===== config.mk =====
export PLATFORM = asap7
export DESIGN_NAME = fe_adc_responder
export DESIGN_NICKNAME = d
export VERILOG_FILES = /design/src/rtl/fe_adc_responder.sv
export SDC_FILE = /design/constraint.sdc
export NUM_CORES = 1
export LEC_CHECK = 0
export BUFFER_PORTS_ARGS = -buffer_cell BUFx2_ASAP7_75t_R
export CORE_AREA = 1 1 17.2 12.6
export CORNER = BC
export DETAILED_ROUTE_END_ITERATION = 7
export DIE_AREA = 0 0 18.2 13.6
export PLACE_DENSITY = 0.79
export SKIP_LAST_GASP = 1
export SLEW_MARGIN = 20
export SYNTH_ARGS = -nofsm -noshare
export SYNTH_HDL_FRONTEND = slang
export SYNTH_SLANG_ARGS = --single-unit

===== constraint.sdc =====
# times in ps, capacitances in fF
create_clock -name iCLK -period 210 [get_ports iCLK]
set_input_delay 10.5 -clock iCLK [delete_from_list [all_inputs] [get_ports iCLK]]
set_output_delay 10.5 -clock iCLK [all_outputs]
set_load 0.5 [all_outputs]

===== src/rtl/fe_adc_responder.sv =====
// fe_adc_responder: emulates the FE daisy chain and its serial ADCs for the readout sequencer.
// Optional bit-error injection is enabled by defining FEADC_BITERR_EN.
module fe_adc_responder #(
  parameter  int ADC_WIDTH   = 16,
  parameter  int ADC_NUM     = 10,
  parameter  int FE_CHANNELS = 64,
  parameter  int DAISY_DEPTH = 2,
  localparam int TOTAL_CH    = FE_CHANNELS * DAISY_DEPTH,
  localparam int CHW         = $clog2(TOTAL_CH + 1),
  localparam int ERRW        = (ADC_NUM > 1) ? $clog2(ADC_NUM) : 1
) (
  input  logic               iCLK,
  input  logic               iRST_N,
  input  logic               iFE_HOLD,
  input  logic               iFE_SHIFT,
  input  logic               iADC_CS_N,
  input  logic               iADC_SCLK,
`ifdef FEADC_BITERR_EN
  input  logic [CHW-1:0]     iERR_CH,
  input  logic [ERRW-1:0]    iERR_ADC,
  output logic [15:0]        oERR_CNT,
`endif
  output logic [ADC_NUM-1:0] oADC_SDATA,
  output logic [CHW-1:0]     oCH_IDX,
  output logic [15:0]        oEVT_CNT,
  output logic               oOVERSHIFT
);
  typedef enum logic {EV_IDLE, EV_HELD} ev_e;
  typedef enum logic {CV_IDLE, CV_SHIFT} cv_e;
  ev_e ev_q, ev_d;
  cv_e cv_q, cv_d;
  logic hold_q, shift_q, csn_q, sclk_q;
  logic [CHW-1:0] ch_q, ch_d;
  logic [15:0] evt_q, evt_d, chx;
  logic ovs_q, ovs_d, nominal;
  logic [ADC_NUM-1:0][ADC_WIDTH-1:0] word_q, word_d, samp;
  logic hold_rise, shift_rise, cs_fall, cs_rise, sclk_fall;
  assign hold_rise  = iFE_HOLD & ~hold_q;
  assign shift_rise = iFE_SHIFT & ~shift_q;
  assign cs_fall    = ~iADC_CS_N & csn_q;
  assign cs_rise    = iADC_CS_N & ~csn_q;
  assign sclk_fall  = ~iADC_SCLK & sclk_q;
  assign chx        = 16'(ch_q);
  assign nominal    = (ev_q == EV_HELD) && (ch_q != CHW'(TOTAL_CH));
  assign oCH_IDX    = ch_q;
  assign oEVT_CNT   = evt_q;
  assign oOVERSHIFT = ovs_q;
  always_comb begin
    ev_d  = ev_q;
    ch_d  = ch_q;
    evt_d = evt_q;
    ovs_d = ovs_q;
    if (hold_rise) begin
      ev_d  = EV_HELD;
      ch_d  = '0;
      evt_d = evt_q + 16'd1;
    end else if (ev_q == EV_HELD) begin
      ev_d = iFE_HOLD ? EV_HELD : EV_IDLE;
      if (shift_rise) begin
        ovs_d = ovs_q | (ch_q == CHW'(TOTAL_CH));
        ch_d  = (ch_q == CHW'(TOTAL_CH)) ? ch_q : ch_q + CHW'(1);
      end
    end
  end
  always_comb begin
    for (int a = 0; a < ADC_NUM; a++) begin
      samp[a] = nominal ? ADC_WIDTH'({chx[7:0], 4'(a), evt_q[3:0]}) : '0;
`ifdef FEADC_BITERR_EN
      if (ch_q == iERR_CH && a == int'(iERR_ADC)) samp[a][0] = ~samp[a][0];
`endif
    end
  end
  // Word is shifted left on each SCLK fall so zeros follow bit 0 automatically.
  always_comb begin
    cv_d   = cv_q;
    word_d = word_q;
    if (cs_fall) begin
      cv_d   = CV_SHIFT;
      word_d = samp;
    end else if (cs_rise) begin
      cv_d   = CV_IDLE;
      word_d = '0;
    end else if (cv_q == CV_SHIFT && sclk_fall) begin
      for (int a = 0; a < ADC_NUM; a++) word_d[a] = word_q[a] << 1;
    end
  end
  always_comb begin
    for (int a = 0; a < ADC_NUM; a++) oADC_SDATA[a] = word_q[a][ADC_WIDTH-1];
  end
  always_ff @(posedge iCLK or negedge iRST_N) begin
    if (!iRST_N) begin
      hold_q  <= 1'b0;
      shift_q <= 1'b0;
      csn_q   <= 1'b1;
      sclk_q  <= 1'b1;
      ev_q    <= EV_IDLE;
      cv_q    <= CV_IDLE;
      ch_q    <= '0;
      evt_q   <= '0;
      ovs_q   <= 1'b0;
      word_q  <= '0;
    end else begin
      hold_q  <= iFE_HOLD;
      shift_q <= iFE_SHIFT;
      csn_q   <= iADC_CS_N;
      sclk_q  <= iADC_SCLK;
      ev_q    <= ev_d;
      cv_q    <= cv_d;
      ch_q    <= ch_d;
      evt_q   <= evt_d;
      ovs_q   <= ovs_d;
      word_q  <= word_d;
    end
  end
`ifdef FEADC_BITERR_EN
  logic [15:0] err_q, err_d;
  logic err_hit;
  assign err_hit  = (ch_q == iERR_CH) && (32'(iERR_ADC) < ADC_NUM);
  assign err_d    = (cs_fall && err_hit) ? err_q + 16'd1 : err_q;
  assign oERR_CNT = err_q;
  always_ff @(posedge iCLK or negedge iRST_N) begin
    if (!iRST_N) err_q <= '0;
    else err_q <= err_d;
  end
`endif
endmodule


==> run_summary.xml, run 1 <==
<?xml version="1.0" encoding="UTF-8"?>
<metrics>
  <group name="status">
    <metric name="outcome" unit="">complete, no violations</metric>
  </group>
  <group name="pwr">
    <metric name="sequentialPowerShare" unit="%">40.8</metric>
    <metric name="p_sw" unit="W">0.000856</metric>
    <metric name="comb_power_share" unit="%">22.7</metric>
    <metric name="p_leak" unit="nW">50.5</metric>
    <metric name="sw_frac_of_total" unit="%">30.5</metric>
    <metric name="power_per_cell_area" unit="mW/mm²">25400</metric>
    <metric name="power_report.internal_total" unit="W">0.00195</metric>
    <metric name="pwr-share-clk" unit="%">36.5</metric>
    <metric name="ir_drop" unit="V">0.0129</metric>
  </group>
  <group name="clock_tree">
    <metric name="path_clk_slew" unit="ps">12</metric>
    <metric name="cts_buffers" unit="">17</metric>
    <metric name="cts_resized" unit="">0</metric>
    <metric name="worst_skew_pair.late_latency" unit="ps">62</metric>
    <metric name="cts_tree" unit="">done</metric>
    <metric name="cts_hold_repair.buffers" unit="">23</metric>
    <metric name="cts.repair_timing.setup_buffer_count" unit="">0</metric>
    <metric name="cts_sinks" unit="">139</metric>
    <metric name="cts-htree-levels" unit="">4</metric>
    <metric name="clock_root_cell" unit="">BUFx4_ASAP7_75t_R</metric>
    <metric name="clk_path_buf_depth" unit="">2</metric>
  </group>
  <group name="timing">
    <metric name="timing.setup.tns" unit="ps">0</metric>
    <metric name="finalCritPeriodShare" unit="%">97.1</metric>
    <metric name="finalWorstSetupSlack" unit="ps">6.14</metric>
    <metric name="hold_violations" unit="">0</metric>
    <metric name="max-slew-margin-rel" unit="%">76.1</metric>
    <metric name="grt_setup_unrepaired" unit="">false</metric>
    <metric name="min_period" unit="ps">204</metric>
    <metric name="tightestPinTransition" unit="ps">76.4</metric>
    <metric name="final_max_slew_viol_count" unit="">0</metric>
    <metric name="finClkSkew" unit="ps">4.53</metric>
    <metric name="max_freq" unit="MHz">4910</metric>
    <metric name="holdWs" unit="ps">10.6</metric>
    <metric name="number_of_failing_setup_endpoints_in_the_final_timing_report" unit="">0</metric>
  </group>
  <group name="yosys">
    <metric name="post_synth_main_area_contributors" unit="">DFFASRHQNx1_ASAP7_75t_R, AOI22x1_ASAP7_75t_R, OR2x2_ASAP7_75t_R, AO21x1_ASAP7_75t_R, BUFx2_ASAP7_75t_R</metric>
    <metric name="synth_area_leader_cell" unit="">DFFASRHQNx1_ASAP7_75t_R</metric>
    <metric name="synth-xor-area-share" unit="%">2.84</metric>
    <metric name="yosysSeqAreaShare" unit="%">57.1</metric>
    <metric name="synthesis.area" unit="µm²">92.3</metric>
    <metric name="syn_avg_cell_area" unit="µm²">0.174</metric>
    <metric name="post_synth_inst_count" unit="">530</metric>
    <metric name="synth.ff_latch_count" unit="">139</metric>
    <metric name="yosys_most_used_dff" unit="">DFFASRHQNx1_ASAP7_75t_R</metric>
    <metric name="yosys_warnings" unit="">1</metric>
    <metric name="synth-adder-area-share" unit="%">0.142</metric>
    <metric name="synth_top_area_share" unit="%">57.1</metric>
    <metric name="main_combinational_cell_family_by_area_after_synthesis" unit="">compound AO/OA/AOI/OAI gates</metric>
    <metric name="simple_gate_portion_of_the_synthesized_area" unit="%">13.4</metric>
    <metric name="synth_compound_gate_area_share" unit="%">20.6</metric>
    <metric name="yosys.cell_types.count" unit="">29</metric>
    <metric name="async_flop_share" unit="%">100</metric>
  </group>
  <group name="worst_setup_path">
    <metric name="setup.worst_path.end_class" unit="">register</metric>
    <metric name="cp_data_arrival_time" unit="ps">249</metric>
    <metric name="cp.required" unit="ps">255</metric>
    <metric name="crit_fanout" unit="">28</metric>
    <metric name="critical_path.max_stage_delay" unit="ps">48</metric>
    <metric name="critical_path.cell_chain" unit="">XNOR2x2 &gt; NOR2x2 &gt; BUFx24 &gt; AOI22x1</metric>
    <metric name="crit_slowest_cell" unit="">DFFASRHQNx1_ASAP7_75t_R</metric>
    <metric name="crit_type" unit="">reg2reg</metric>
    <metric name="critical_path.top_delay_family" unit="">flip-flops</metric>
    <metric name="start_kind" unit="">register</metric>
    <metric name="crit_buf_inv" unit="">1</metric>
  </group>
  <group name="grt">
    <metric name="grt_max_degree" unit="">44</metric>
    <metric name="grt_pass1_vias" unit="">5252</metric>
    <metric name="grtUsageTotal" unit="%">8.01</metric>
    <metric name="grt_remaining_overflow" unit="">0</metric>
    <metric name="grt_first_pass_wirelength" unit="mm">2.58</metric>
  </group>
  <group name="cells_and_area">
    <metric name="layout.cells.most_common_list" unit="">DFFASRHQNx1_ASAP7_75t_R, TIEHIx1_ASAP7_75t_R, AOI22x1_ASAP7_75t_R, OR2x2_ASAP7_75t_R, BUFx2_ASAP7_75t_R</metric>
    <metric name="fillerInstances" unit="">831</metric>
    <metric name="net_count_of_the_finished_layout" unit="">735</metric>
    <metric name="post_route_cells_drive_above_1_share" unit="%">32.9</metric>
    <metric name="multiInputGateArea" unit="µm²">34.2</metric>
    <metric name="area_delta_synth_final" unit="%">19.5</metric>
    <metric name="footprint_of_the_flip_flops_and_latches" unit="µm²">52.7</metric>
    <metric name="antenna_cells_inserted" unit="">0</metric>
  </group>
  <group name="routing">
    <metric name="detailroute.via_count" unit="">5606</metric>
    <metric name="drt_wl_total" unit="mm">1.52</metric>
    <metric name="routed_wire_length_per_instance" unit="µm">1.84</metric>
    <metric name="detailroute.wirelength.m4" unit="µm">169</metric>
    <metric name="detail-route-antenna-nets" unit="">0</metric>
    <metric name="drt_pre_antenna_iters" unit="">4</metric>
    <metric name="detail_route.iter0.violations" unit="">143</metric>
    <metric name="avgViaCountPerCell" unit="">6.79</metric>
    <metric name="drt-m2-wl" unit="µm">578</metric>
    <metric name="m3_wirelength" unit="µm">748</metric>
    <metric name="drt_drc_violations_left" unit="">0</metric>
  </group>
  <group name="floorplanning">
    <metric name="initial_utilization" unit="%">50.4</metric>
    <metric name="die_area" unit="µm²">248</metric>
    <metric name="die_y" unit="µm">13.6</metric>
    <metric name="die_width" unit="µm">18.2</metric>
    <metric name="core.rowCount" unit="">42</metric>
    <metric name="boundaryPins" unit="">41</metric>
    <metric name="core-area" unit="µm²">183</metric>
  </group>
  <group name="place">
    <metric name="gp_congestion" unit="">0.571</metric>
    <metric name="port_buffers" unit="">40</metric>
    <metric name="place_hpwl" unit="mm">1.07</metric>
    <metric name="place_ws" unit="ps">12.5</metric>
  </group>
  <group name="min_path">
    <metric name="hold_path_class" unit="">in2reg</metric>
  </group>
  <group name="run">
    <metric name="cap_viol_max_count" unit="">0</metric>
  </group>
</metrics>
==> synth_stat cells, types with 4 or more instances <==
library cell             instances
OR3x1_ASAP7_75t_R               10
OAI22x1_ASAP7_75t_R              4
AO21x1_ASAP7_75t_R              35
AOI21x1_ASAP7_75t_R              9
OA21x2_ASAP7_75t_R               8
NAND2x1_ASAP7_75t_R             11
AOI211x1_ASAP7_75t_R             6
BUFx2_ASAP7_75t_R               39
AND2x2_ASAP7_75t_R              15
BUFx3_ASAP7_75t_R               10
OR2x2_ASAP7_75t_R               79
INVx1_ASAP7_75t_R               38
OAI21x1_ASAP7_75t_R              6
AOI22x1_ASAP7_75t_R             80
AND3x1_ASAP7_75t_R               4
DFFASRHQNx1_ASAP7_75t_R        139
XNOR2x2_ASAP7_75t_R             12
XNOR2x1_ASAP7_75t_R              4
==> through the flow <==
step / instances / instance area [µm²] / util, % / total power (W)
finish: 826 / 110 / 60.2 / 0.00280
global route: 826 / 110 / 60.2 / 0.00288
CTS: 824 / 110 / 60.1 / 0.00281
detailed placement: 769 / 103 / 56.4 / 0.00178
global placement: 769 / 103 / 56.4 / 0.00177
floorplan: 668 / 98.3 / - / 0.00165
==> area by class of cell <==
class / instances / share of cell area, %
repair buffers: 91 / 7.17
multi-input cells: 303 / 31.1
clock inverters: 9 / 0.635
clock buffers: 23 / 4.11
inverters: 38 / 1.51
well taps: 84 / 2.22
flip-flops and latches: 139 / 47.8
tie cells: 139 / 5.51
==> worst paths after layout <==
kind                       startpoint          to  slack, ps  depth (start not counted)
max                             csn_q  word_q[43]          6                          4
min                          iFE_HOLD      hold_q         11                          6
max reg2reg                     csn_q  word_q[43]          6                          4
min reg2reg                word_q[13]  word_q[13]         38                          1
max in group asynchronous      iRST_N      sclk_q        142                          6
min in group asynchronous      iRST_N  word_q[88]         12                          6
==> logic make-up after synthesis <==
group,count (synthesis)
AO/OA/AOI/OAI,149
XOR/XNOR,16
adder cells (fa/ha/maj),1
buffers and inverters,87
flip-flops,139
other,1
AND/OR/NAND/NOR,137
==> state kept, by name (all words and copies together) (netlist names) <==
name        cells
word_q         98
oEVT_CNT       16
oADC_SDATA     10
oCH_IDX         8
csn_q           1
cv_q            1
ev_q            1
hold_q          1
oOVERSHIFT      1
sclk_q          1
shift_q         1
==> per-layer routing <==
metal / vias up / part of all wire, % / track usage (%)
M7: - / 0 / 0
M6: 0 / 0 / 0
M5: 0 / 1.6 / 1.68
M4: 29 / 11 / 3.38
M3: 314 / 49 / 15.0
M2: 3212 / 38 / 19.6
M1: 2051 / - / -
==> worst reg2reg max path, delay by kind of cell (launching register included) <==
family,cells,stage delay (ps)
DFF,1,48
xor gates and xnor gates,1,36
AOI/OAI and AO/OA,1,35
buffers and inverters,1,36
and+or+nand+nor,1,33
==> power by group through the flow <==
stage	logic [W]	clock network (W)	registers [W]
finish	0.000635	0.00102	0.00114
global route	0.000668	0.00106	0.00115
detailed placement	0.000624	0	0.00116
floorplan	0.000494	0	0.00116
CTS	0.000635	0.00103	0.00114
global placement	0.000615	0	0.00116
(Power assumes the default switching activity.)
==> inputs of run 2 (changes only) <==
Settings changed: CORE_AREA 1 1 17.2 12.6 to 1 1 20.6 14.9, DIE_AREA 0 0 18.2 13.6 to 0 0 21.6 15.9, GPL_TIMING_DRIVEN set to 0, PLACE_DENSITY 0.79 to 0.61.
==> run 2 against run 1 <==
Net effect: die area rose by 39%; clock-buffer cell count is 4 lower; final area increased by 2.2%; worst hold slack got worse by 2.9 ps; via count increased by 4.0%; critical path depth grew 1; cell count increased by 6.3%; flip-flop and latch count stayed put; critical endpoint is now oEVT_CNT[15].
==> run_summary.xml, run 2 (synthesized netlist as in run 1, its figures left out) <==
<?xml version="1.0" encoding="UTF-8"?>
<metrics>
  <group name="status">
    <metric name="outcome" unit="">complete, no violations</metric>
  </group>
  <group name="routing">
    <metric name="routed_wire_length_per_instance" unit="µm">1.94</metric>
    <metric name="detailroute.via_count" unit="">5832</metric>
    <metric name="drt-m2-wl" unit="µm">779</metric>
    <metric name="detailroute.wirelength.m4" unit="µm">122</metric>
    <metric name="detail_route.iter0.violations" unit="">150</metric>
    <metric name="m3_wirelength" unit="µm">766</metric>
    <metric name="drt_wl_total" unit="mm">1.70</metric>
    <metric name="detail-route-antenna-nets" unit="">0</metric>
    <metric name="avgViaCountPerCell" unit="">6.64</metric>
    <metric name="drt_pre_antenna_iters" unit="">4</metric>
    <metric name="drt_drc_violations_left" unit="">0</metric>
  </group>
  <group name="clock_tree">
    <metric name="clk_path_buf_depth" unit="">2</metric>
    <metric name="cts_tree" unit="">done</metric>
    <metric name="clock_root_cell" unit="">BUFx4_ASAP7_75t_R</metric>
    <metric name="cts_sinks" unit="">139</metric>
    <metric name="cts_resized" unit="">0</metric>
    <metric name="worst_skew_pair.late_latency" unit="ps">64</metric>
    <metric name="cts_buffers" unit="">17</metric>
    <metric name="cts-htree-levels" unit="">4</metric>
    <metric name="path_clk_slew" unit="ps">12</metric>
  </group>
  <group name="place">
    <metric name="placed_insts" unit="">812</metric>
    <metric name="port_buffers" unit="">40</metric>
    <metric name="place_hpwl" unit="mm">1.14</metric>
    <metric name="place_ws" unit="ps">3.92</metric>
    <metric name="gp_congestion" unit="">0.548</metric>
  </group>
  <group name="timing">
    <metric name="finalCritPeriodShare" unit="%">98.0</metric>
    <metric name="hold_violations" unit="">0</metric>
    <metric name="number_of_failing_setup_endpoints_in_the_final_timing_report" unit="">0</metric>
    <metric name="finClkSkew" unit="ps">5.38</metric>
    <metric name="max_freq" unit="MHz">4860</metric>
    <metric name="max-slew-margin-rel" unit="%">50.3</metric>
    <metric name="final_max_slew_viol_count" unit="">0</metric>
    <metric name="min_period" unit="ps">206</metric>
    <metric name="tightestPinTransition" unit="ps">159</metric>
    <metric name="finalWorstSetupSlack" unit="ps">4.16</metric>
  </group>
  <group name="floorplanning">
    <metric name="die_y" unit="µm">15.9</metric>
    <metric name="die_area" unit="µm²">343</metric>
    <metric name="initial_utilization" unit="%">34.3</metric>
    <metric name="boundaryPins" unit="">41</metric>
    <metric name="core.rowCount" unit="">51</metric>
    <metric name="die_width" unit="µm">21.6</metric>
    <metric name="core-area" unit="µm²">269</metric>
  </group>
  <group name="grt">
    <metric name="grt_busiest_layer" unit="">M2</metric>
    <metric name="grt_first_pass_wirelength" unit="mm">2.73</metric>
    <metric name="grt_max_degree" unit="">60</metric>
    <metric name="grtUsageTotal" unit="%">6.38</metric>
    <metric name="m2_usage" unit="%">16.4</metric>
    <metric name="grt_pass1_vias" unit="">5242</metric>
    <metric name="grt_use_m4" unit="%">2.23</metric>
    <metric name="grt_remaining_overflow" unit="">0</metric>
    <metric name="grt_use_m3" unit="%">11.1</metric>
  </group>
  <group name="run">
    <metric name="cap_viol_max_count" unit="">0</metric>
  </group>
  <group name="cells_and_area">
    <metric name="antenna_cells_inserted" unit="">0</metric>
    <metric name="net_count_of_the_finished_layout" unit="">770</metric>
    <metric name="final_cell_count_no_fill" unit="">878</metric>
    <metric name="largest-register" unit="">word_q</metric>
    <metric name="largest_register_ffs" unit="">98</metric>
    <metric name="fillerInstances" unit="">1289</metric>
    <metric name="area_delta_synth_final" unit="%">22.1</metric>
    <metric name="layout.cells.most_common_list" unit="">DFFASRHQNx1_ASAP7_75t_R, TIEHIx1_ASAP7_75t_R, BUFx2_ASAP7_75t_R, AOI22x1_ASAP7_75t_R, OR2x2_ASAP7_75t_R</metric>
    <metric name="post_route_cells_drive_above_1_share" unit="%">35.7</metric>
  </group>
  <group name="worst_setup_path">
    <metric name="setup.worst_path.end_class" unit="">register</metric>
    <metric name="crit_type" unit="">reg2reg</metric>
    <metric name="timing.reg2reg.setup_slack" unit="ps">4</metric>
    <metric name="start_kind" unit="">register</metric>
    <metric name="worst_setup_path_endpoint" unit="">oEVT_CNT[15]</metric>
    <metric name="cp_data_arrival_time" unit="ps">253</metric>
    <metric name="crit_path_start" unit="">oEVT_CNT[3]</metric>
    <metric name="crit-reg2reg-launch" unit="">oEVT_CNT[3]</metric>
    <metric name="cp.required" unit="ps">258</metric>
    <metric name="reg2regPathDepth" unit="">5</metric>
    <metric name="crit_fanout" unit="">7</metric>
    <metric name="reg2reg_to" unit="">oEVT_CNT[15]</metric>
  </group>
  <group name="min_path">
    <metric name="hold_path_class" unit="">in2reg</metric>
  </group>
  <group name="pwr">
    <metric name="power_per_cell_area" unit="mW/mm²">24600</metric>
    <metric name="ir_drop" unit="V">0.00556</metric>
    <metric name="p_leak" unit="nW">51.7</metric>
  </group>
</metrics>
[run 2: what timing repair did]
item | CTS | global route
endpoints found under the setup margin | 0 | 69
hold buffers | 25 | 0
setup buffers | 0 | 10
hold endpoints to repair | 59 | 0
[run 2: metal layers]
| metal | vias to the layer above | share of wire, % |
|---|---|---|
| M1 | 2121 | - |
| M2 | 3437 | 46 |
| M3 | 237 | 45 |
| M4 | 37 | 7.2 |
| M5 | 0 | 2.1 |
| M6 | 0 | 0 |
| M7 | - | 0 |
[run 2: worst max-delay path, stage by stage (launching register included)]
cell and delay [ps]:
DFFASRHQNx1_ASAP7_75t_R 51, OR4x1_ASAP7_75t_R 34, OR5x1_ASAP7_75t_R 34, BUFx3_ASAP7_75t_R 19
OR5x1_ASAP7_75t_R 40, XNOR2x1_ASAP7_75t_R 10
[run 2: how the worst min path moves through the flow]
stage          startpoint      end  slack [ps]  cells past startpoint
3_3_place_gp    iFE_SHIFT  shift_q          14                      1
4_1_cts         iFE_SHIFT  shift_q           5                      6
5_1_grt         iFE_SHIFT  shift_q           5                      6
2_1_floorplan      iRST_N    csn_q         -15                      0
3_5_place_dp    iFE_SHIFT  shift_q          14                      1
6_report        iFE_SHIFT  shift_q           8                      6
[run 2: metrics by stage]
| stage | hold slack (ps) | TNS (ps) | util, % | instance area, µm² | total power (W) |
|---|---|---|---|---|---|
| finish | 7.68 | 0 | 41.9 | 113 | 0.00278 |
| global route | 4.58 | -0.349 | 41.9 | 113 | 0.00287 |
| CTS | 5.38 | 0 | 41.6 | 112 | 0.00278 |
| detailed placement | 14.2 | 0 | 39.0 | 105 | 0.00178 |
| global placement | 13.9 | -117 | 38.7 | 104 | 0.00178 |
| floorplan | -15.3 | 0 | - | 98.3 | 0.00165 |
[run 2: layout make-up]
class	instances	area (µm²)	area share, %
Sequential cell	139	52.7	46.7
Multi-Input combinational cell	303	34.2	30.3
Timing Repair Buffer	77	6.28	5.57
Tie cell	139	6.08	5.39
Clock buffer	19	3.83	3.40
Buffer	49	3.72	3.30
Tap cell	102	2.97	2.64
Inverter	38	1.66	1.47
Clock inverter	12	1.28	1.14
[run 2: where the power goes]
group | internal, W | switching, W | total (W)
registers | 0.00101 | 0.000142 | 0.00116
clock network | 0.000550 | 0.000441 | 0.000991
logic | 0.000316 | 0.000314 | 0.000630
